==> src/rtl/matc_pkg.sv <==
// -----------------------------------------------------------------------------
// matc_pkg
// Shared definitions for the matrix-C block writer:
//   - state_t       : writer FSM state encoding
//   - row_size_c    : number of block rows in matrix C
//   - col_size_c    : number of block columns in matrix C
//   - max_flag_c    : number of blocks in matrix C
//   - blk_row_addr  : BRAM word address of one row of one block
// -----------------------------------------------------------------------------
package matc_pkg;

    typedef enum logic [1:0] {
        IDLE,
        RUN,
        WRITE,
        DONE
    } state_t;

    function automatic int unsigned row_size_c(input int unsigned i_outer,
                                               input int unsigned bs);
        return i_outer / bs;
    endfunction

    function automatic int unsigned col_size_c(input int unsigned w_outer,
                                               input int unsigned bs);
        return w_outer / bs;
    endfunction

    function automatic int unsigned max_flag_c(input int unsigned i_outer,
                                               input int unsigned w_outer,
                                               input int unsigned bs);
        return row_size_c(i_outer, bs) * col_size_c(w_outer, bs);
    endfunction

    // Row-major word address: each word holds one block row (bs elements),
    // so a matrix row spans cols words.
    function automatic int unsigned blk_row_addr(input int unsigned br,
                                                 input int unsigned bc,
                                                 input int unsigned r,
                                                 input int unsigned bs,
                                                 input int unsigned cols);
        return (br * bs + r) * cols + bc;
    endfunction

endpackage

==> src/rtl/matc_addr_gen.sv <==
// -----------------------------------------------------------------------------
// matc_addr_gen
// Block/row counters and BRAM address generation for matc_block_writer.
// Ports:
//   clk, rst_n  : clock, asynchronous active-low reset
//   clear       : zero all counters (new matrix armed)
//   row_start   : a block is accepted; next row emitted is row 0
//   row_step    : a non-final row was emitted; advance row counter
//   blk_step    : final row of a block emitted; advance bc/br/blk_cnt
//   row_idx     : index of the next row to be emitted
//   addr        : BRAM address of that row
//   row_last    : current row is the last row of the block
//   blk_last    : current block is the last block of the matrix
// -----------------------------------------------------------------------------
module matc_addr_gen
    import matc_pkg::*;
#(
    parameter int unsigned BLOCK_SIZE        = 2,
    parameter int unsigned I_OUTER_DIMENSION = 6,
    parameter int unsigned W_OUTER_DIMENSION = 6,
    parameter int unsigned ADDR_WIDTH        = 12
) (
    input  logic                               clk,
    input  logic                               rst_n,
    input  logic                               clear,
    input  logic                               row_start,
    input  logic                               row_step,
    input  logic                               blk_step,
    output logic [$clog2(BLOCK_SIZE+1)-1:0]    row_idx,
    output logic [ADDR_WIDTH-1:0]              addr,
    output logic                               row_last,
    output logic                               blk_last
);

    localparam int unsigned ROW_SIZE_MAT_C = row_size_c(I_OUTER_DIMENSION, BLOCK_SIZE);
    localparam int unsigned COL_SIZE_MAT_C = col_size_c(W_OUTER_DIMENSION, BLOCK_SIZE);
    localparam int unsigned MAX_FLAG       = max_flag_c(I_OUTER_DIMENSION, W_OUTER_DIMENSION, BLOCK_SIZE);

    localparam int unsigned RW  = $clog2(BLOCK_SIZE + 1);
    localparam int unsigned CW  = $clog2(COL_SIZE_MAT_C + 1);
    localparam int unsigned BRW = $clog2(ROW_SIZE_MAT_C + 1);
    localparam int unsigned BKW = $clog2(MAX_FLAG + 1);

    logic [RW-1:0]  row_q;
    logic [CW-1:0]  bc_q;
    logic [BRW-1:0] br_q;
    logic [BKW-1:0] blk_cnt;

    // The address is needed one cycle ahead of the registered output, so it is
    // computed for the row about to be emitted rather than the current one.
    assign row_idx  = row_start ? '0 : row_q + RW'(1);
    assign row_last = (row_q == RW'(BLOCK_SIZE - 1));
    assign blk_last = (blk_cnt == BKW'(MAX_FLAG - 1));
    assign addr     = ADDR_WIDTH'(blk_row_addr(32'(br_q), 32'(bc_q), 32'(row_idx),
                                               BLOCK_SIZE, COL_SIZE_MAT_C));

    always_ff @(posedge clk or negedge rst_n) begin
        if (!rst_n) begin
            row_q   <= '0;
            bc_q    <= '0;
            br_q    <= '0;
            blk_cnt <= '0;
        end else if (clear) begin
            row_q   <= '0;
            bc_q    <= '0;
            br_q    <= '0;
            blk_cnt <= '0;
        end else begin
            if (row_start)
                row_q <= '0;
            else if (row_step)
                row_q <= row_q + RW'(1);

            if (blk_step) begin
                blk_cnt <= blk_cnt + BKW'(1);
                if (bc_q == CW'(COL_SIZE_MAT_C - 1)) begin
                    bc_q <= '0;
                    br_q <= (br_q == BRW'(ROW_SIZE_MAT_C - 1)) ? '0 : br_q + BRW'(1);
                end else begin
                    bc_q <= bc_q + CW'(1);
                end
            end
        end
    end

endmodule

==> src/rtl/matc_block_writer.sv <==
// -----------------------------------------------------------------------------
// matc_block_writer
// Writes BLOCK_SIZE x BLOCK_SIZE result blocks of matrix C into the output
// BRAM (port A), one block row per cycle, row-major. Blocks arrive column-block
// first, then row-block.
// Ports:
//   clk, rst_n : clock, asynchronous active-low reset
//   start      : pulse that arms a new matrix write (IDLE or DONE only)
//   in_valid   : result block present
//   in_ready   : writer can accept a block
//   in_data    : block, element (r,c) at [WIDTH*(r*BLOCK_SIZE+c) +: WIDTH]
//   out_en     : BRAM port enable
//   out_we     : BRAM write enable
//   out_addr   : BRAM word address
//   out_din    : one block row
//   busy       : matrix write in progress
//   done       : all blocks written; held until next start
//   checksum   : running XOR of written rows (only with
//                MATC_BLOCK_WRITER_CHECKSUM_EN defined)
// -----------------------------------------------------------------------------
module matc_block_writer
    import matc_pkg::*;
#(
    parameter int unsigned WIDTH             = 16,
    parameter int unsigned BLOCK_SIZE        = 2,
    parameter int unsigned I_OUTER_DIMENSION = 6,
    parameter int unsigned W_OUTER_DIMENSION = 6,
    parameter int unsigned ADDR_WIDTH        = 12
) (
    input  logic                                     clk,
    input  logic                                     rst_n,
    input  logic                                     start,
    input  logic                                     in_valid,
    output logic                                     in_ready,
    input  logic [WIDTH*BLOCK_SIZE*BLOCK_SIZE-1:0]   in_data,
    output logic                                     out_en,
    output logic                                     out_we,
    output logic [ADDR_WIDTH-1:0]                    out_addr,
    output logic [WIDTH*BLOCK_SIZE-1:0]              out_din,
    output logic                                     busy,
    output logic                                     done
`ifdef MATC_BLOCK_WRITER_CHECKSUM_EN
    ,
    output logic [WIDTH*BLOCK_SIZE-1:0]              checksum
`endif
);

    localparam int unsigned ROW_BITS = WIDTH * BLOCK_SIZE;
    localparam int unsigned BLK_BITS = ROW_BITS * BLOCK_SIZE;
    localparam int unsigned RW       = $clog2(BLOCK_SIZE + 1);

    state_t              state;
    logic [BLK_BITS-1:0] blk_q;
    logic [BLK_BITS-1:0] row_src;
    logic [ROW_BITS-1:0] row_nxt;
    logic [RW-1:0]       row_idx;
    logic [ADDR_WIDTH-1:0] addr_nxt;
    logic                accept;
    logic                arm;
    logic                row_last;
    logic                blk_last;
    logic                row_step;
    logic                blk_step;

    assign accept   = (state == RUN) && in_valid && in_ready;
    assign arm      = start && ((state == IDLE) || (state == DONE));
    assign row_step = (state == WRITE) && !row_last;
    assign blk_step = (state == WRITE) && row_last;

    // Row 0 is emitted straight from in_data on the accept edge, so the block
    // register is bypassed for that row.
    assign row_src = accept ? in_data : blk_q;

    always_comb begin
        row_nxt = '0;
        for (int unsigned r = 0; r < BLOCK_SIZE; r++) begin
            if (row_idx == RW'(r))
                row_nxt = row_src[r*ROW_BITS +: ROW_BITS];
        end
    end

    matc_addr_gen #(
        .BLOCK_SIZE        (BLOCK_SIZE),
        .I_OUTER_DIMENSION (I_OUTER_DIMENSION),
        .W_OUTER_DIMENSION (W_OUTER_DIMENSION),
        .ADDR_WIDTH        (ADDR_WIDTH)
    ) u_addr_gen (
        .clk       (clk),
        .rst_n     (rst_n),
        .clear     (arm),
        .row_start (accept),
        .row_step  (row_step),
        .blk_step  (blk_step),
        .row_idx   (row_idx),
        .addr      (addr_nxt),
        .row_last  (row_last),
        .blk_last  (blk_last)
    );

    always_ff @(posedge clk or negedge rst_n) begin
        if (!rst_n) begin
            state    <= IDLE;
            blk_q    <= '0;
            in_ready <= 1'b0;
            out_en   <= 1'b0;
            out_we   <= 1'b0;
            out_addr <= '0;
            out_din  <= '0;
            busy     <= 1'b0;
            done     <= 1'b0;
        end else begin
            case (state)
                IDLE: begin
                    if (arm) begin
                        state    <= RUN;
                        in_ready <= 1'b1;
                        busy     <= 1'b1;
                    end
                end
                RUN: begin
                    if (accept) begin
                        state    <= WRITE;
                        blk_q    <= in_data;
                        in_ready <= 1'b0;
                        out_en   <= 1'b1;
                        out_we   <= 1'b1;
                        out_addr <= addr_nxt;
                        out_din  <= row_nxt;
                    end
                end
                WRITE: begin
                    if (row_last) begin
                        out_en <= 1'b0;
                        out_we <= 1'b0;
                        if (blk_last) begin
                            state <= DONE;
                            busy  <= 1'b0;
                            done  <= 1'b1;
                        end else begin
                            state    <= RUN;
                            in_ready <= 1'b1;
                        end
                    end else begin
                        out_addr <= addr_nxt;
                        out_din  <= row_nxt;
                    end
                end
                DONE: begin
                    if (arm) begin
                        state    <= RUN;
                        done     <= 1'b0;
                        busy     <= 1'b1;
                        in_ready <= 1'b1;
                    end
                end
                default: state <= IDLE;
            endcase
        end
    end

`ifdef MATC_BLOCK_WRITER_CHECKSUM_EN
    // Folds in each row on the same edge that loads it into out_din.
    always_ff @(posedge clk or negedge rst_n) begin
        if (!rst_n)
            checksum <= '0;
        else if (arm)
            checksum <= '0;
        else if (accept || row_step)
            checksum <= checksum ^ row_nxt;
    end
`endif

endmodule
==> config.mk <==
export PLATFORM = ihp-sg13g2
export DESIGN_NAME = matc_block_writer
export DESIGN_NICKNAME = d
export VERILOG_FILES = /design/src/rtl/matc_pkg.sv /design/src/rtl/matc_addr_gen.sv /design/src/rtl/matc_block_writer.sv
export SDC_FILE = /design/constraint.sdc
export NUM_CORES = 1
export LEC_CHECK = 0
export BUFFER_PORTS_ARGS = -buffer_cell sg13g2_buf_4
export CAP_MARGIN = 40
export CORE_ASPECT_RATIO = 0.7
export CORE_MARGIN = 22
export CORE_UTILIZATION = 42
export DETAILED_ROUTE_END_ITERATION = 7
export PLACE_DENSITY = 0.66
export SYNTH_ARGS = -nofsm -noshare
export SYNTH_HDL_FRONTEND = slang
export SYNTH_SLANG_ARGS = --single-unit
==> constraint.sdc <==
create_clock -name clk -period 2.9 [get_ports clk]
set_clock_uncertainty 0.2 [all_clocks]
set_input_delay 0.58 -clock clk [delete_from_list [all_inputs] [get_ports clk]]
set_output_delay 0.58 -clock clk [all_outputs]
set_load 0.01 [all_outputs]
==> ihp-sg13g2_excerpts/config.mk <==
# Excerpt of ihp-sg13g2/config.mk
# A value set with ?= is a default, which the design's own settings replace.
export DONT_USE_CELLS += \
sg13g2_lgcp_1 \
sg13g2_sighold \
sg13g2_slgcp_1 \
sg13g2_dfrbp_2
export CORE_MARGIN ?= 17.5
export PLACE_DENSITY ?= 0.65
export MIN_ROUTING_LAYER    ?= Metal2
export MAX_ROUTING_LAYER    ?= Metal5
==> ihp-sg13g2_excerpts/tech.lef <==
# Excerpt of ihp-sg13g2/lef/sg13g2_tech.lef
LAYER Metal2
  TYPE ROUTING ;
  DIRECTION VERTICAL ;
  PITCH 0.48 ;
  WIDTH 0.20 ;
END Metal2
LAYER Metal3
  TYPE ROUTING ;
  DIRECTION HORIZONTAL ;
  PITCH 0.42 ;
  WIDTH 0.20 ;
END Metal3
LAYER Metal4
  TYPE ROUTING ;
  DIRECTION VERTICAL ;
  PITCH 0.48 ;
  WIDTH 0.20 ;
END Metal4
LAYER Metal5
  TYPE ROUTING ;
  DIRECTION HORIZONTAL ;
  PITCH 0.42 ;
  WIDTH 0.20 ;
END Metal5
# Excerpt of ihp-sg13g2/lef/sg13g2_stdcell.lef
SITE CoreSite
  CLASS CORE ;
  SIZE 0.48 BY 3.78 ;
END CoreSite
==> ihp-sg13g2_excerpts/setRC.tcl <==
# Excerpt of ihp-sg13g2/setRC.tcl
# Resistance in kohm and capacitance in pF, per um of wire. Final timing uses extracted values instead.
set_layer_rc -layer Metal2 -resistance 2.53519E-03 -capacitance 1.69121E-04
set_layer_rc -layer Metal3 -resistance 1.54329E-03 -capacitance 1.82832E-04
set_layer_rc -layer Metal4 -resistance 6.31424E-04 -capacitance 1.66454E-04
set_layer_rc -layer Metal5 -resistance 6.84051E-04 -capacitance 8.57431E-05
set_wire_rc -signal -resistance 2.07259E-03 -capacitance 1.73072E-04
set_wire_rc -clock -resistance 2.48603E-03 -capacitance 1.44812E-04
==> ihp-sg13g2_excerpts/cells.lib <==
/* Parts of the Liberty data used for synthesis and timing (excerpt, values as in the source). It
   holds, for a selection of cell families, the type with the most total area after synthesis (run
   1). Some cells of the worst setup path after layout (run 1) are included. Some of that path's
   arcs have their delay table, with only the index points near the path's slews and loads. Where
   several tables fit an arc's edges, the slowest sets its delay; tables that set no delay on this
   path are left out. Further tables are examples, with their first few index points only.
   Everything else is left out. */
/* ihp-sg13g2/lib/sg13g2_stdcell_typ_1p20V_25C.lib */
library (sg13g2_stdcell_typ_1p20V_25C) {
  delay_model : table_lookup;
  capacitive_load_unit (1,pf);
  leakage_power_unit : "1pW";
  time_unit : "1ns";
  voltage_unit : "1V";
  nom_temperature : 25;
  nom_voltage : 1.2;
  operating_conditions (sg13g2_stdcell_typ_1p20V_25C) {
    process : 1;
    temperature : 25;
    voltage : 1.2;
  }
  power_lut_template (POWER_7x7ds1) {
    variable_1 : input_transition_time;
    variable_2 : total_output_net_capacitance;
  }
  lu_table_template (TIMING_DELAY_7x7ds1) {
    variable_1 : input_net_transition;
    variable_2 : total_output_net_capacitance;
  }
  power_lut_template (passive_POWER_7x1ds1) {
    variable_1 : input_transition_time;
  }
  cell (sg13g2_and2_1) {
    area : 9.072;
    pin (X) {
      direction : "output";
      function : "(A*B)";
      timing () {
        related_pin : "A";
        timing_sense : positive_unate;
        timing_type : combinational;
        cell_rise (TIMING_DELAY_7x7ds1) {
          index_1 ("0.0186, 0.0966, 0.174");
          index_2 ("0.0234, 0.039");
          values ( \
            "0.135082, 0.178785", \
            "0.168245, 0.211872", \
            "0.190195, 0.234048" \
          );
        }
      }
      timing () {
        related_pin : "B";
        timing_sense : positive_unate;
        timing_type : combinational;
        cell_rise (TIMING_DELAY_7x7ds1) {
          index_1 ("0.0186, 0.0966");
          index_2 ("0.0234, 0.039");
          values ( \
            "0.139707, 0.183297", \
            "0.171414, 0.21506" \
          );
        }
      }
    }
    pin (A) {
      direction : "input";
      capacitance : 0.00254256;
      rise_capacitance : 0.00254437;
      fall_capacitance : 0.00254074;
    }
    pin (B) {
      direction : "input";
      capacitance : 0.00253612;
      rise_capacitance : 0.0025895;
      fall_capacitance : 0.00248274;
    }
  }
  cell (sg13g2_buf_4) {
    area : 14.5152;
    pin (X) {
      direction : "output";
      function : "A";
      timing () {
        related_pin : "A";
        timing_sense : positive_unate;
        timing_type : combinational;
        cell_rise (TIMING_DELAY_7x7ds1) {
          index_1 ("0.0186, 0.0966, 0.174");
          index_2 ("0.001, 0.0936, 0.156");
          values ( \
            "0.0708627, 0.146472, 0.190494", \
            "0.112562, 0.189354, 0.233147", \
            "0.142069, 0.221334, 0.264958" \
          );
        }
      }
    }
    pin (A) {
      direction : "input";
      capacitance : 0.00370215;
      rise_capacitance : 0.0038592;
      fall_capacitance : 0.00354511;
    }
  }
  cell (sg13g2_dfrbpq_1) {
    area : 48.9888;
    cell_leakage_power : 510.516;
    pin (Q) {
      direction : "output";
      function : "IQ";
    }
    pin (CLK) {
      direction : "input";
      capacitance : 0.00276968;
      rise_capacitance : 0.00296935;
      fall_capacitance : 0.00253673;
      internal_power () {
        rise_power (passive_POWER_7x1ds1) {
          index_1 ("0.0186, 0.0966");
          values ( \
            "0.0110468, 0.0106605" \
          );
        }
      }
    }
    pin (D) {
      direction : "input";
      capacitance : 0.00141962;
      rise_capacitance : 0.00140953;
      fall_capacitance : 0.00142972;
    }
    pin (RESET_B) {
      direction : "input";
      capacitance : 0.00508666;
      rise_capacitance : 0.00509659;
      fall_capacitance : 0.00507838;
    }
    ff (IQ,IQN) {
      clear : "RESET_B'";
      clocked_on : "CLK";
      next_state : "D";
    }
  }
  cell (sg13g2_mux2_1) {
    area : 18.144;
    cell_leakage_power : 246.339;
    pin (X) {
      direction : "output";
      function : "(!S*A0)+(S*A1)";
      timing () {
        related_pin : "A1";
        timing_sense : positive_unate;
        timing_type : combinational;
        cell_rise (TIMING_DELAY_7x7ds1) {
          index_1 ("0.0186, 0.0966, 0.174, 0.3294");
          index_2 ("0.001, 0.0234");
          values ( \
            "0.0739772, 0.147182", \
            "0.10688, 0.181721", \
            "0.128941, 0.206308", \
            "0.160148, 0.242939" \
          );
        }
      }
      internal_power () {
        related_pin : "S";
        rise_power (POWER_7x7ds1) {
          index_1 ("0.0186, 0.0966");
          index_2 ("0.001, 0.0234, 0.039");
          values ( \
            "0.00907677, 0.00945737, 0.00948487", \
            "0.00898543, 0.00934673, 0.00940513" \
          );
        }
      }
    }
    pin (A0) {
      direction : "input";
      capacitance : 0.00278055;
      rise_capacitance : 0.00282301;
      fall_capacitance : 0.00273808;
    }
    pin (A1) {
      direction : "input";
      capacitance : 0.00288461;
      rise_capacitance : 0.0029269;
      fall_capacitance : 0.00284232;
    }
    pin (S) {
      direction : "input";
      capacitance : 0.00505031;
      rise_capacitance : 0.00509659;
      fall_capacitance : 0.00500403;
    }
  }
  cell (sg13g2_nand2_1) {
    area : 7.2576;
    pin (Y) {
      direction : "output";
      function : "!(A*B)";
      timing () {
        related_pin : "B";
        timing_sense : negative_unate;
        timing_type : combinational;
        cell_fall (TIMING_DELAY_7x7ds1) {
          index_1 ("0.0966, 0.174, 0.3294");
          index_2 ("0.001, 0.0234");
          values ( \
            "0.0596944, 0.16506", \
            "0.0739712, 0.196359", \
            "0.0923331, 0.247586" \
          );
        }
      }
    }
    pin (A) {
      direction : "input";
      capacitance : 0.00288593;
      rise_capacitance : 0.00292764;
      fall_capacitance : 0.00284422;
    }
    pin (B) {
      direction : "input";
      capacitance : 0.00297812;
      rise_capacitance : 0.00309603;
      fall_capacitance : 0.0028602;
    }
  }
  cell (sg13g2_o21ai_1) {
    area : 9.072;
    cell_leakage_power : 126.64;
    pin (Y) {
      direction : "output";
      function : "!((A1+A2)*B1)";
      timing () {
        related_pin : "B1";
        timing_sense : negative_unate;
        timing_type : combinational;
        when : "(!A1 * A2)";
        cell_rise (TIMING_DELAY_7x7ds1) {
          index_1 ("0.0186, 0.0966, 0.174");
          index_2 ("0.001, 0.0234");
          values ( \
            "0.0262113, 0.103863", \
            "0.049992, 0.147256", \
            "0.0625123, 0.18345" \
          );
        }
      }
    }
    pin (A1) {
      direction : "input";
      capacitance : 0.00337155;
      rise_capacitance : 0.00346418;
      fall_capacitance : 0.00327892;
    }
    pin (A2) {
      direction : "input";
      capacitance : 0.0033406;
      rise_capacitance : 0.00352754;
      fall_capacitance : 0.00315366;
    }
    pin (B1) {
      direction : "input";
      capacitance : 0.00320963;
      rise_capacitance : 0.00329962;
      fall_capacitance : 0.00311964;
    }
  }
}
Use of the excerpt's cells after synthesis (run 1)
{ "synth_cell_usage": {"columns": ["cell_type", "n", "total_area_um2"], "rows": [
  ["dfrbpq_1", 117, 5731.7],
  ["mux2_1", 68, 1233.8],
  ["o21ai_1", 71, 644.1],
  ["nand2_1", 41, 297.6],
  ["buf_4", 7, 101.6],
  ["and2_1", 5, 45.4],
  ["types not in the excerpt (27)", 192, 1780.4],
  ["all cells", 501, 9834.5]
]} }

Cell delays on the worst setup path of the routed design (run 1)
Extracted parasitics: loads include the wires, and delays are computed at the effective capacitance, not at the whole load.
{ "layout_path_start": {"path_kind": "input to register", "port_arrival_ns": 0.5800} }
{ "layout_path_arcs": {"columns": ["cell_type", "arc", "edges", "input_wire_delay_ns", "input_slew_ns", "load_pF", "arc_delay_ns"], "rows": [
  ["buf_4", "A to X", "rise to rise", 0.0002, 0.0004, 0.0041, 0.0637],
  ["and2_1", "B to X", "rise to rise", 0.0000, 0.0213, 0.0319, 0.1642],
  ["and2_1", "A to X", "rise to rise", 0.0008, 0.1368, 0.0346, 0.2108],
  ["buf_1", "A to X", "rise to rise", 0.0007, 0.1481, 0.0418, 0.2146],
  ["buf_1", "A to X", "rise to rise", 0.0007, 0.1758, 0.0346, 0.2023],
  ["buf_1", "A to X", "rise to rise", 0.0003, 0.1470, 0.0407, 0.2114],
  ["nand2_1", "B to Y", "rise to fall", 0.0000, 0.1713, 0.0101, 0.1230],
  ["o21ai_1", "B1 to Y", "fall to rise", 0.0001, 0.0837, 0.0068, 0.0703],
  ["mux2_1", "A1 to X", "rise to rise", 0.0001, 0.1089, 0.0020, 0.1136]
]} }
{ "layout_capture": {"arrival_ns": 1.9568, "t_required_ns": 2.9427, "slack_ns": 0.9860} }

==> impl_metrics.yaml, run 1 <==
outcome:
  status: "complete, but fails checks"
  violations: "fanout limit"
logic_synthesis:
  avgSynthCellArea_um2: 19.63
  seq_area_frac_synth: 0.5828
  ys.flop_type: "dfrbpq_1"
  syn-cell-area_mm2: 0.009836
  yosysUniqueCellTypes: 33
  synth_seq_cells: 117
  synth_top_area_cell: "dfrbpq_1"
  syn_inst: 501
  synth_area_leaders: "dfrbpq_1, mux2_1, o21ai_1, a22oi_1, nand2_1"
  synth_top_area_frac: 0.5828
  yosys_warnings: 1
placement:
  dp_hpwl_mm: 14.95
  io_buffers: 109
  gp_congestion: 0.5270
timing:
  rsz0062_at_grt: "no"
  worstMarginPinSlew_ns: 0.4051
  tns_ns: 0
  fmax_mhz: 522.5
  fin_crit_sh: 0.6600
  finalHoldViolCount: 0
  finalSetupViolCount: 0
  drv_fanout: 1
  finalCriticalPeriod_ns: 1.914
  maxSlewViolCount: 0
  slew_headroom: 0.8385
  timing.hold.ws_ns: 0.08037
global_routing:
  grt_use_total: 0.07016
  overflow: 0
  grt_pass1_vias: 4612
  grt_max_degree: 17
  antenna_found_initial: 0
  grt_pass1_wl_mm: 31.20
floorplan:
  core_area_mm2: 0.02275
  nWellTaps: 0
  dieArea_mm2: 0.03904
  die_h_um: 172.0
  start_util: 0.4323
  dieWidth_um: 226.9
  ios: 117
  rows: 33
layout:
  final_cell_mix: "dfrbpq_1, buf_4, o21ai_1"
  drive_gt1_frac: 0.2344
  final_common_cell: "dfrbpq_1"
  area_delta_synth_final_pct: 32.04
  nets: 750
  fill_cells: 1169
  num_antenna_cells: 0
routing:
  vias_per_cell: 6.013
  wl_per_cell_um: 28.82
  drt-initial-drc-count: 137
  routed_wl_mm: 19.91
  drtAntennaViolNets: 0
  first_pass_iters: 4
  drc: 0
  vias: 4155
cts:
  cts_resized: 0
  clock-root-buffer: "buf_8"
  path_clk_slew_ns: 0.02
  htreeDepth: 5
  cts_tree: "done"
  cts_num_sinks: 117
  ctsHoldBuffers: 0
  post-cts-setup-buffer-count: 0
  clk_latency_ns: 0.37
  cts_buffer_depth: 3
  cts_made_buffers: 49
power_and_ir_drop:
  p_leak_nw: 723.5
  ir_drop_uv: 8008
  powerDensity_mw_per_mm2: 574.8
worst_setup_path:
  required_ns: 2.94
  critical_path_class: "input port to flip-flop"
  crit_path_end_kind: "flip-flop"
  cp-start-kind: "input port"
  crit_arrival_ns: 1.96
  critical_path.max_fanout: 8
flow_run:
  drv_cap: 0
min_path:
  hp-class: "flip-flop to flip-flop"
[final timing paths]
path / from / to / slack, ns / cells past startpoint
setup / recovery: in_valid / out_din[30] / 0.99 / 9
hold / removal: out_addr[0] / out_addr[0] / 0.08 / 2
setup reg to reg: state[0] / out_din[30] / 1.02 / 8
hold reg to reg: out_addr[0] / out_addr[0] / 0.08 / 2
max in group asynchronous: rst_n / out_din[3] / 1.58 / 4
min in group asynchronous: rst_n / blk_q[49] / 0.24 / 1
[critical path, stage by stage]
cell and delay, ns:
buf_4 0.06, and2_1 0.16, and2_1 0.21, buf_1 0.21, buf_1 0.20, buf_1 0.21
nand2_1 0.12, o21ai_1 0.07, mux2_1 0.11
[per-layer routing]
metal	wire, um	share of wire	vias up	GRT usage
Metal3	10040	0.50	50	0.1280
Metal2	9687	0.49	1932	0.1555
Metal1	-	-	2171	-
Metal5	4	0.00020	-	0
Metal4	177	0.0089	2	0
[area by class of cell]
cell class | instances | area (um^2) | area share
multi-input cells | 299 | 3413 | 0.2628
inverters | 41 | 223.2 | 0.01718
clock buffers | 49 | 1504 | 0.1158
clock inverters | 11 | 59.88 | 0.004610
repair buffers | 167 | 2005 | 0.1544
tie cells | 7 | 50.80 | 0.003912
flip-flops and latches | 117 | 5732 | 0.4413
[synth_stat cells, types with 4 or more instances]
master    number
dfrbpq_1     117
o21ai_1       71
mux2_1        68
inv_1         41
nand2_1       41
a22oi_1       35
buf_1         18
buf_2         15
nor2_1        14
a21oi_1       11
nand2b_1      11
buf_4          7
xnor2_1        7
or2_1          6
and2_1         5
a21o_1         4
nand3_1        4
nor3_1         4
[report_power, final]
group | internal, mW | total [mW] | switching, mW
registers | 3.18 | 3.45 | 0.267
logic | 0.954 | 1.72 | 0.768
clock network | 1.64 | 2.29 | 0.651
total | 5.78 | 7.47 | 1.69
[flip-flops by register name (all words and copies together) (netlist names)]
register	flops
blk_q	64
out_din	32
out_addr	5
u_addr_gen.blk_cnt	4
state	2
u_addr_gen.bc_q	2
u_addr_gen.br_q	2
u_addr_gen.row_q	2
busy	1
done	1
in_ready	1
out_we	1
[logic make-up (layout without fill, tap and decap cells)]
family                 after synthesis  count (layout)  share of synthesized area
multiplexers                        68              68                     0.1255
flip-flops                         117             117                     0.5828
AO/OA/AOI/OAI                      123             123                     0.1224
buffers and inverters               84             268                    0.06955
other                                1               7                  0.0007380
AND/OR/NAND/NOR                     98              98                    0.08431
XOR/XNOR                            10              10                    0.01476
[metrics by stage]
step / cell area (um^2) / cells / power (mW) / util / setup WS (ns)
after detailed placement: 11420 / 631 / 5.184 / 0.5021 / 0.6416
final: 12990 / 691 / 7.465 / 0.5708 / 0.9860
after floorplan: 9879 / 507 / 4.579 / - / 1.167
after global routing: 12990 / 691 / 7.812 / 0.5708 / 0.8577
after global placement: 11420 / 631 / 5.133 / 0.5021 / 0.7193
after CTS: 12990 / 691 / 7.506 / 0.5708 / 1.021
Power figures use the tool's default switching activity.
==> run 2, diff against run 1 <==
--- a/config.mk
+++ b/config.mk
@@ -5,13 +5,14 @@
 export SDC_FILE = /design/constraint.sdc
 export NUM_CORES = 1
 export LEC_CHECK = 0
+export ABC_AREA = 1
 export BUFFER_PORTS_ARGS = -buffer_cell sg13g2_buf_4
 export CAP_MARGIN = 40
 export CORE_ASPECT_RATIO = 0.7
 export CORE_MARGIN = 22
 export CORE_UTILIZATION = 42
 export DETAILED_ROUTE_END_ITERATION = 7
-export PLACE_DENSITY = 0.66
+export PLACE_DENSITY = 0.69
 export SYNTH_ARGS = -nofsm -noshare
 export SYNTH_HDL_FRONTEND = slang
 export SYNTH_SLANG_ARGS = --single-unit
==> constraint.sdc (replaced) <==
create_clock -name clk -period 1.7 [get_ports clk]
set_clock_uncertainty 0.2 [all_clocks]
set_input_delay 0.34 -clock clk [delete_from_list [all_inputs] [get_ports clk]]
set_output_delay 0.34 -clock clk [all_outputs]
set_load 0.01 [all_outputs]
==> impl_metrics.yaml, run 2 <==
logic_synthesis:
  yosysUniqueCellTypes: 26
  synth_area_leaders: "dfrbpq_1, mux2_1, a21oi_1, a22oi_1, nor2_1"
  synth_top_area_frac: 0.6354
  syn-cell-area_mm2: 0.009021
  synth_top_area_cell: "dfrbpq_1"
  seq_area_frac_synth: 0.6354
  synthSimpleGateAreaFrac: 0.09193
  synth_comb_area_leader: "multiplexers"
  avgSynthCellArea_um2: 20.88
  yosys_warnings: 1
  synth_compound_area_frac: 0.09481
  synth.most_common_cell: "dfrbpq_1"
  synthMuxAreaShare: 0.1287
  syn_inst: 432
  synth_seq_cells: 117
  synth_xor_area_frac: 0.006437
  synthTopCellsByCount: "dfrbpq_1, mux2_1, nor2_1"
  ys.flop_type: "dfrbpq_1"
layout:
  final_cells: 704
  drive_gt1_frac: 0.2770
  fin_util: 0.6426
  num_antenna_cells: 0
  final_common_cell: "dfrbpq_1"
  nets: 763
  largest_reg_flops: 64
  max_flop_register: "blk_q"
  area_delta_synth_final_pct: 50.54
  final_cell_mix: "dfrbpq_1, buf_4, mux2_1"
  top_regs: "blk_q (64), out_din (32), out_addr (5)"
  fin_area_mm2: 0.01358
routing:
  drc: 0
  vias_per_cell: 5.679
  drtAntennaViolNets: 0
  vias: 3998
  drt-initial-drc-count: 140
  routed_wl_mm: 20.34
  wl_per_cell_um: 28.90
  first_pass_iters: 4
min_path:
  holdPathStages: 2
  hp-class: "input port to flip-flop"
  hold_end: "blk_q[1]"
  hold_start: "in_data[1]"
floorplan:
  core_area_mm2: 0.02113
  nWellTaps: 0
  rows: 32
  ios: 117
  start_util: 0.4269
  die_h_um: 166.6
  dieArea_mm2: 0.03652
  dieWidth_um: 219.2
cts:
  cts_buffer_depth: 3
  clock-root-buffer: "buf_8"
  cts_num_sinks: 117
  cts_made_buffers: 49
  path_clk_slew_ns: 0.02
  clk_latency_ns: 0.37
  cts_tree: "done"
  htreeDepth: 5
power_and_ir_drop:
  pwr-share-seq: 0.440
  p_switching_mw: 3.257
  p_leak_nw: 615.7
  p_clk_frac: 0.290
  powerDensity_mw_per_mm2: 988.6
  p_sw_frac: 0.2426
  combinationalPowerShare: 0.270
  ir_drop_uv: 9506
  internal-power_mw: 10.17
  fin_total_pwr_mw: 13.43
global_routing:
  grt_pass1_wl_mm: 32.27
  grt_pass1_vias: 4553
  grt_use_total: 0.07740
  grt_max_degree: 17
  overflow: 0
  antenna_found_initial: 0
timing:
  fin_crit_sh: 0.9198
  finalWorstSetupSlack_ns: 0.1363
  drv_fanout: 1
  maxSlewViolCount: 0
  finalHoldViolCount: 0
  finalCriticalPeriod_ns: 1.564
  worstMarginPinSlew_ns: 0.2569
  slew_headroom: 0.8975
  tns_ns: 0
  rsz0062_at_grt: "no"
  finalSetupViolCount: 0
  fmax_mhz: 639.5
  timing.hold.ws_ns: 0.008106
worst_setup_path:
  crit_arrival_ns: 1.60
  r2r_slack_ns: 0.14
  critical_path_class: "flip-flop to flip-flop"
  cp-start-kind: "flip-flop"
  r2r-start: "u_addr_gen.row_q[1]"
  required_ns: 1.74
  cpPeakStageDelay_ns: 0.23
  slowest_stage: "dfrbpq_1"
  critical_path.max_fanout: 4
  ff2ff_path_depth: 10
  critPathLaunch: "u_addr_gen.row_q[1]"
  path_cells: "xor2_1 -> nand3_1 -> nand2_2 -> nand2_1 -> a21oi_2 -> xnor2_1 -> nand2_1 -> nand3_1 -> nand3_1 -> nand2_1"
  crit_path_end_kind: "flip-flop"
  r2r_end: "out_addr[3]"
outcome:
  status: "complete, but fails checks"
  violations: "fanout limit"
placement:
  gp_congestion: 0.5479
  dp_cells: 581
  postPlaceCellArea_mm2: 0.01098
  dp_hpwl_mm: 14.57
  io_buffers: 109
  place_ws_ns: -0.01549
flow_run:
  drv_cap: 0
run 2: changes by cell type after synthesis, moves of 5 or more:
cell and change:
o21ai_1 -58, nor2_1 +33, a21oi_1 +29, nand2_1 -21
inv_1 -15, buf_2 -9, nand2b_1 -8, nand3_1 +8
buf_4 -7, buf_1 +6, or2_1 -6, nand2_2 +5
run 2: worst max-delay path by stage:
stage | depth (start not counted) | endpoint | slack [ns]
floorplan | 14 | out_addr[3] | 0.20
global placement | 10 | out_din[13] | 0.02
detailed placement | 9 | out_din[3] | -0.02
CTS | 13 | out_addr[3] | 0.13
global route | 13 | out_addr[3] | 0.02
finish | 10 | out_addr[3] | 0.14
run 2: repair_timing:
item / in CTS / in global routing
endpoints found under the hold margin: 63 / 0
setup buffers: 0 / 0
gates resized for setup: 0 / 1
hold buffers: 63 / 0
setup endpoints to repair: 0 / 1
run 2: final cells by class:
type | instances | area (um^2)
inverters | 27 | 148.8
flip-flops and latches | 117 | 5732
clock buffers | 49 | 1504
repair buffers | 236 | 3177
tie cells | 7 | 50.80
clock inverters | 11 | 59.88
fillers | 961 | 7553
multi-input cells | 257 | 2908
run 2: cell families (layout without fill, tap and decap cells):
logic type,after synthesis,in the layout
AOI/OAI and AO/OA,87,87
muxes,64,64
xor gates and xnor gates,4,4
DFF,117,117
and+or+nand+nor,102,102
buffers and inverters,57,323
other,1,7
run 2: worst max-delay path, delay by kind of cell, from the launching register on:
kind	cells	cell delay [ns]
compound gates	1	0.09
simple gates	7	0.56
xor+xnor	2	0.36
flops	1	0.23
run 2: power by group through the flow:
stage	clock (mW)	sequential [mW]	combinational (mW)
2_1_floorplan	0	5.90	2.00
3_3_place_gp	0	5.91	3.41
3_5_place_dp	0	5.94	3.50
4_1_cts	3.93	5.92	3.62
5_1_grt	4.08	6.00	4.03
6_report	3.90	5.91	3.62
run 2: metal layers:
metal	wire length, um	track usage	part of all wire
Metal2	11080	0.1912	0.54
Metal3	9005	0.1243	0.44
Metal4	225	0.001329	0.011
Metal5	34	0	0.0017
==> run 3, diff against run 2 <==
--- a/config.mk
+++ b/config.mk
@@ -10,9 +10,9 @@
 export CAP_MARGIN = 40
 export CORE_ASPECT_RATIO = 0.7
 export CORE_MARGIN = 22
-export CORE_UTILIZATION = 42
+export CORE_UTILIZATION = 49
 export DETAILED_ROUTE_END_ITERATION = 7
-export PLACE_DENSITY = 0.69
+export PLACE_DENSITY = 0.79
 export SYNTH_ARGS = -nofsm -noshare
 export SYNTH_HDL_FRONTEND = slang
 export SYNTH_SLANG_ARGS = --single-unit
==> impl_metrics.yaml, run 3 (same netlist as run 2, synthesis figures left out) <==
outcome:
  status: "complete, but fails checks"
  violations: "fanout limit"
timing:
  maxSlewViolCount: 0
  finalCriticalPeriod_ns: 1.557
  finalWorstSetupSlack_ns: 0.1432
  slew_headroom: 0.8935
  fmax_mhz: 642.3
  fin_crit_sh: 0.9158
  drv_fanout: 1
  tns_ns: 0
  worstMarginPinSlew_ns: 0.2669
  finalHoldViolCount: 0
  finalSetupViolCount: 0
routing:
  first_pass_iters: 4
  wl_per_cell_um: 29.55
  drt-initial-drc-count: 195
  vias: 4073
  drc: 0
  routed_wl_mm: 20.95
  vias_per_cell: 5.745
  drtAntennaViolNets: 0
floorplan:
  nWellTaps: 0
  die_h_um: 157.5
  core_area_mm2: 0.01773
  dieWidth_um: 206.2
  rows: 29
  dieArea_mm2: 0.03248
  ios: 117
  start_util: 0.5087
global_routing:
  grt_max_degree: 17
  overflow: 0
  grt_util_metal3: 0.1446
  grt_pass1_wl_mm: 32.28
  grt_use_total: 0.08832
  gr-usage-metal4: 0.0009818
  grt_busiest_layer: "Metal2"
  use_metal2: 0.2165
  grt_pass1_vias: 4485
  antenna_found_initial: 0
layout:
  num_antenna_cells: 0
  top_regs: "blk_q (64), out_din (32), out_addr (5)"
  nets: 768
  drive_gt1_frac: 0.2708
  fill_cells: 624
  largest_reg_flops: 64
  area_delta_synth_final_pct: 50.78
  final_cell_mix: "dfrbpq_1, buf_4, mux2_1, dlygate4sd3_1, buf_1"
  max_flop_register: "blk_q"
  final_common_cell: "dfrbpq_1"
placement:
  io_buffers: 109
  place_ws_ns: -0.02031
  dp_hpwl_mm: 14.58
  gp_congestion: 0.5446
worst_setup_path:
  cp-start-kind: "flip-flop"
  slowest_stage: "dfrbpq_1"
  critical_path.max_fanout: 4
  cpPeakStageDelay_ns: 0.21
  critical_path_class: "flip-flop to flip-flop"
  ff2ff_path_depth: 13
  required_ns: 1.75
  r2r_end: "out_addr[4]"
  crit_arrival_ns: 1.60
  endpoint: "out_addr[4]"
  r2r-start: "u_addr_gen.row_q[0]"
  critPathLaunch: "u_addr_gen.row_q[0]"
  crit_path_end_kind: "flip-flop"
  r2r_slack_ns: 0.14
  path_cells: "xor2_1 -> nand2_2 -> nand2_2 -> nand2_2 -> nand2b_2 -> nand2_1 -> nand2_1 -> nand3_1 -> o21ai_1 -> nand2_1 -> nand2_1 -> nand2_1 -> nand2_1"
  path_common_cell: "nand2_1"
cts:
  cts_num_sinks: 117
  cts_made_buffers: 49
  cts_buffer_depth: 3
  clock-root-buffer: "buf_8"
  cts_tree: "done"
  clk_latency_ns: 0.36
  path_clk_slew_ns: 0.02
  htreeDepth: 5
power_and_ir_drop:
  powerDensity_mw_per_mm2: 990.0
  p_leak_nw: 413.3
  fin_total_pwr_mw: 13.47
  ir_drop_uv: 10400
min_path:
  hp-class: "input port to flip-flop"
flow_run:
  drv_cap: 0
## run 3: cell types whose count changed in the layout (fill, tap and decap cells not counted), sizes merged
cell | before | now
buf | 222 | 226
dlygate4sd3 | 63 | 64
## run 3: per-layer routing
layer / vias up / share of wire / routed length (um)
Metal1: 2122 / - / -
Metal2: 1898 / 0.53 / 11020
Metal3: 53 / 0.46 / 9680
Metal4: 0 / 0.012 / 247
Metal5: - / 0 / 0
## run 3: what timing repair did
action                                  in CTS  in global routing
endpoints found under the setup margin       0                  2
endpoints found under the hold margin       66                  0
resized for setup                            0                  3
setup buffers                                0                  2
hold buffers                                64                  0
## run 3: how the worst min path moves through the flow
stage,from,to,cells past startpoint
2_1_floorplan,u_addr_gen.blk_cnt[2],u_addr_gen.blk_cnt[2],2
3_3_place_gp,u_addr_gen.bc_q[0],u_addr_gen.bc_q[1],2
3_5_place_dp,u_addr_gen.bc_q[0],u_addr_gen.bc_q[1],2
4_1_cts,in_data[22],blk_q[22],2
5_1_grt,in_data[22],blk_q[22],2
6_report,in_data[22],blk_q[22],2
## run 3: per-stage QoR
step	utilization	cell area, um^2	hold WS, ns	instances
final	0.7671	13600	0.01162	709
after floorplan	-	9065	0.07304	438
after global routing	0.7671	13600	0.009252	709
after global placement	0.6186	10970	0.08220	583
after detailed placement	0.6186	10970	0.08747	583
after CTS	0.7658	13580	0.01276	707
## run 3: worst max-delay path, delay by kind of cell (launching register included)
kind | cells | cell delay (ns)
xor gates and xnor gates | 1 | 0.18
AOI/OAI and AO/OA | 1 | 0.13
and+or+nand+nor | 11 | 0.72
DFF | 1 | 0.21
## run 3: report_power, final
part | internal (mW) | switching (mW) | total (mW)
Sequential | 5.55 | 0.384 | 5.93
Combinational | 1.82 | 1.82 | 3.63
Clock | 2.80 | 1.10 | 3.90
## run 3: cell type report
class / count / area [um^2] / area share
sequential: 117 / 5734 / 0.4215
timing repair buffer: 241 / 3193 / 0.2348
multi-input combinational: 257 / 2912 / 0.2141
clock buffer: 49 / 1504 / 0.1106
inverter: 27 / 148.8 / 0.01094
clock inverter: 11 / 59.88 / 0.004402
tie: 7 / 50.80 / 0.003735
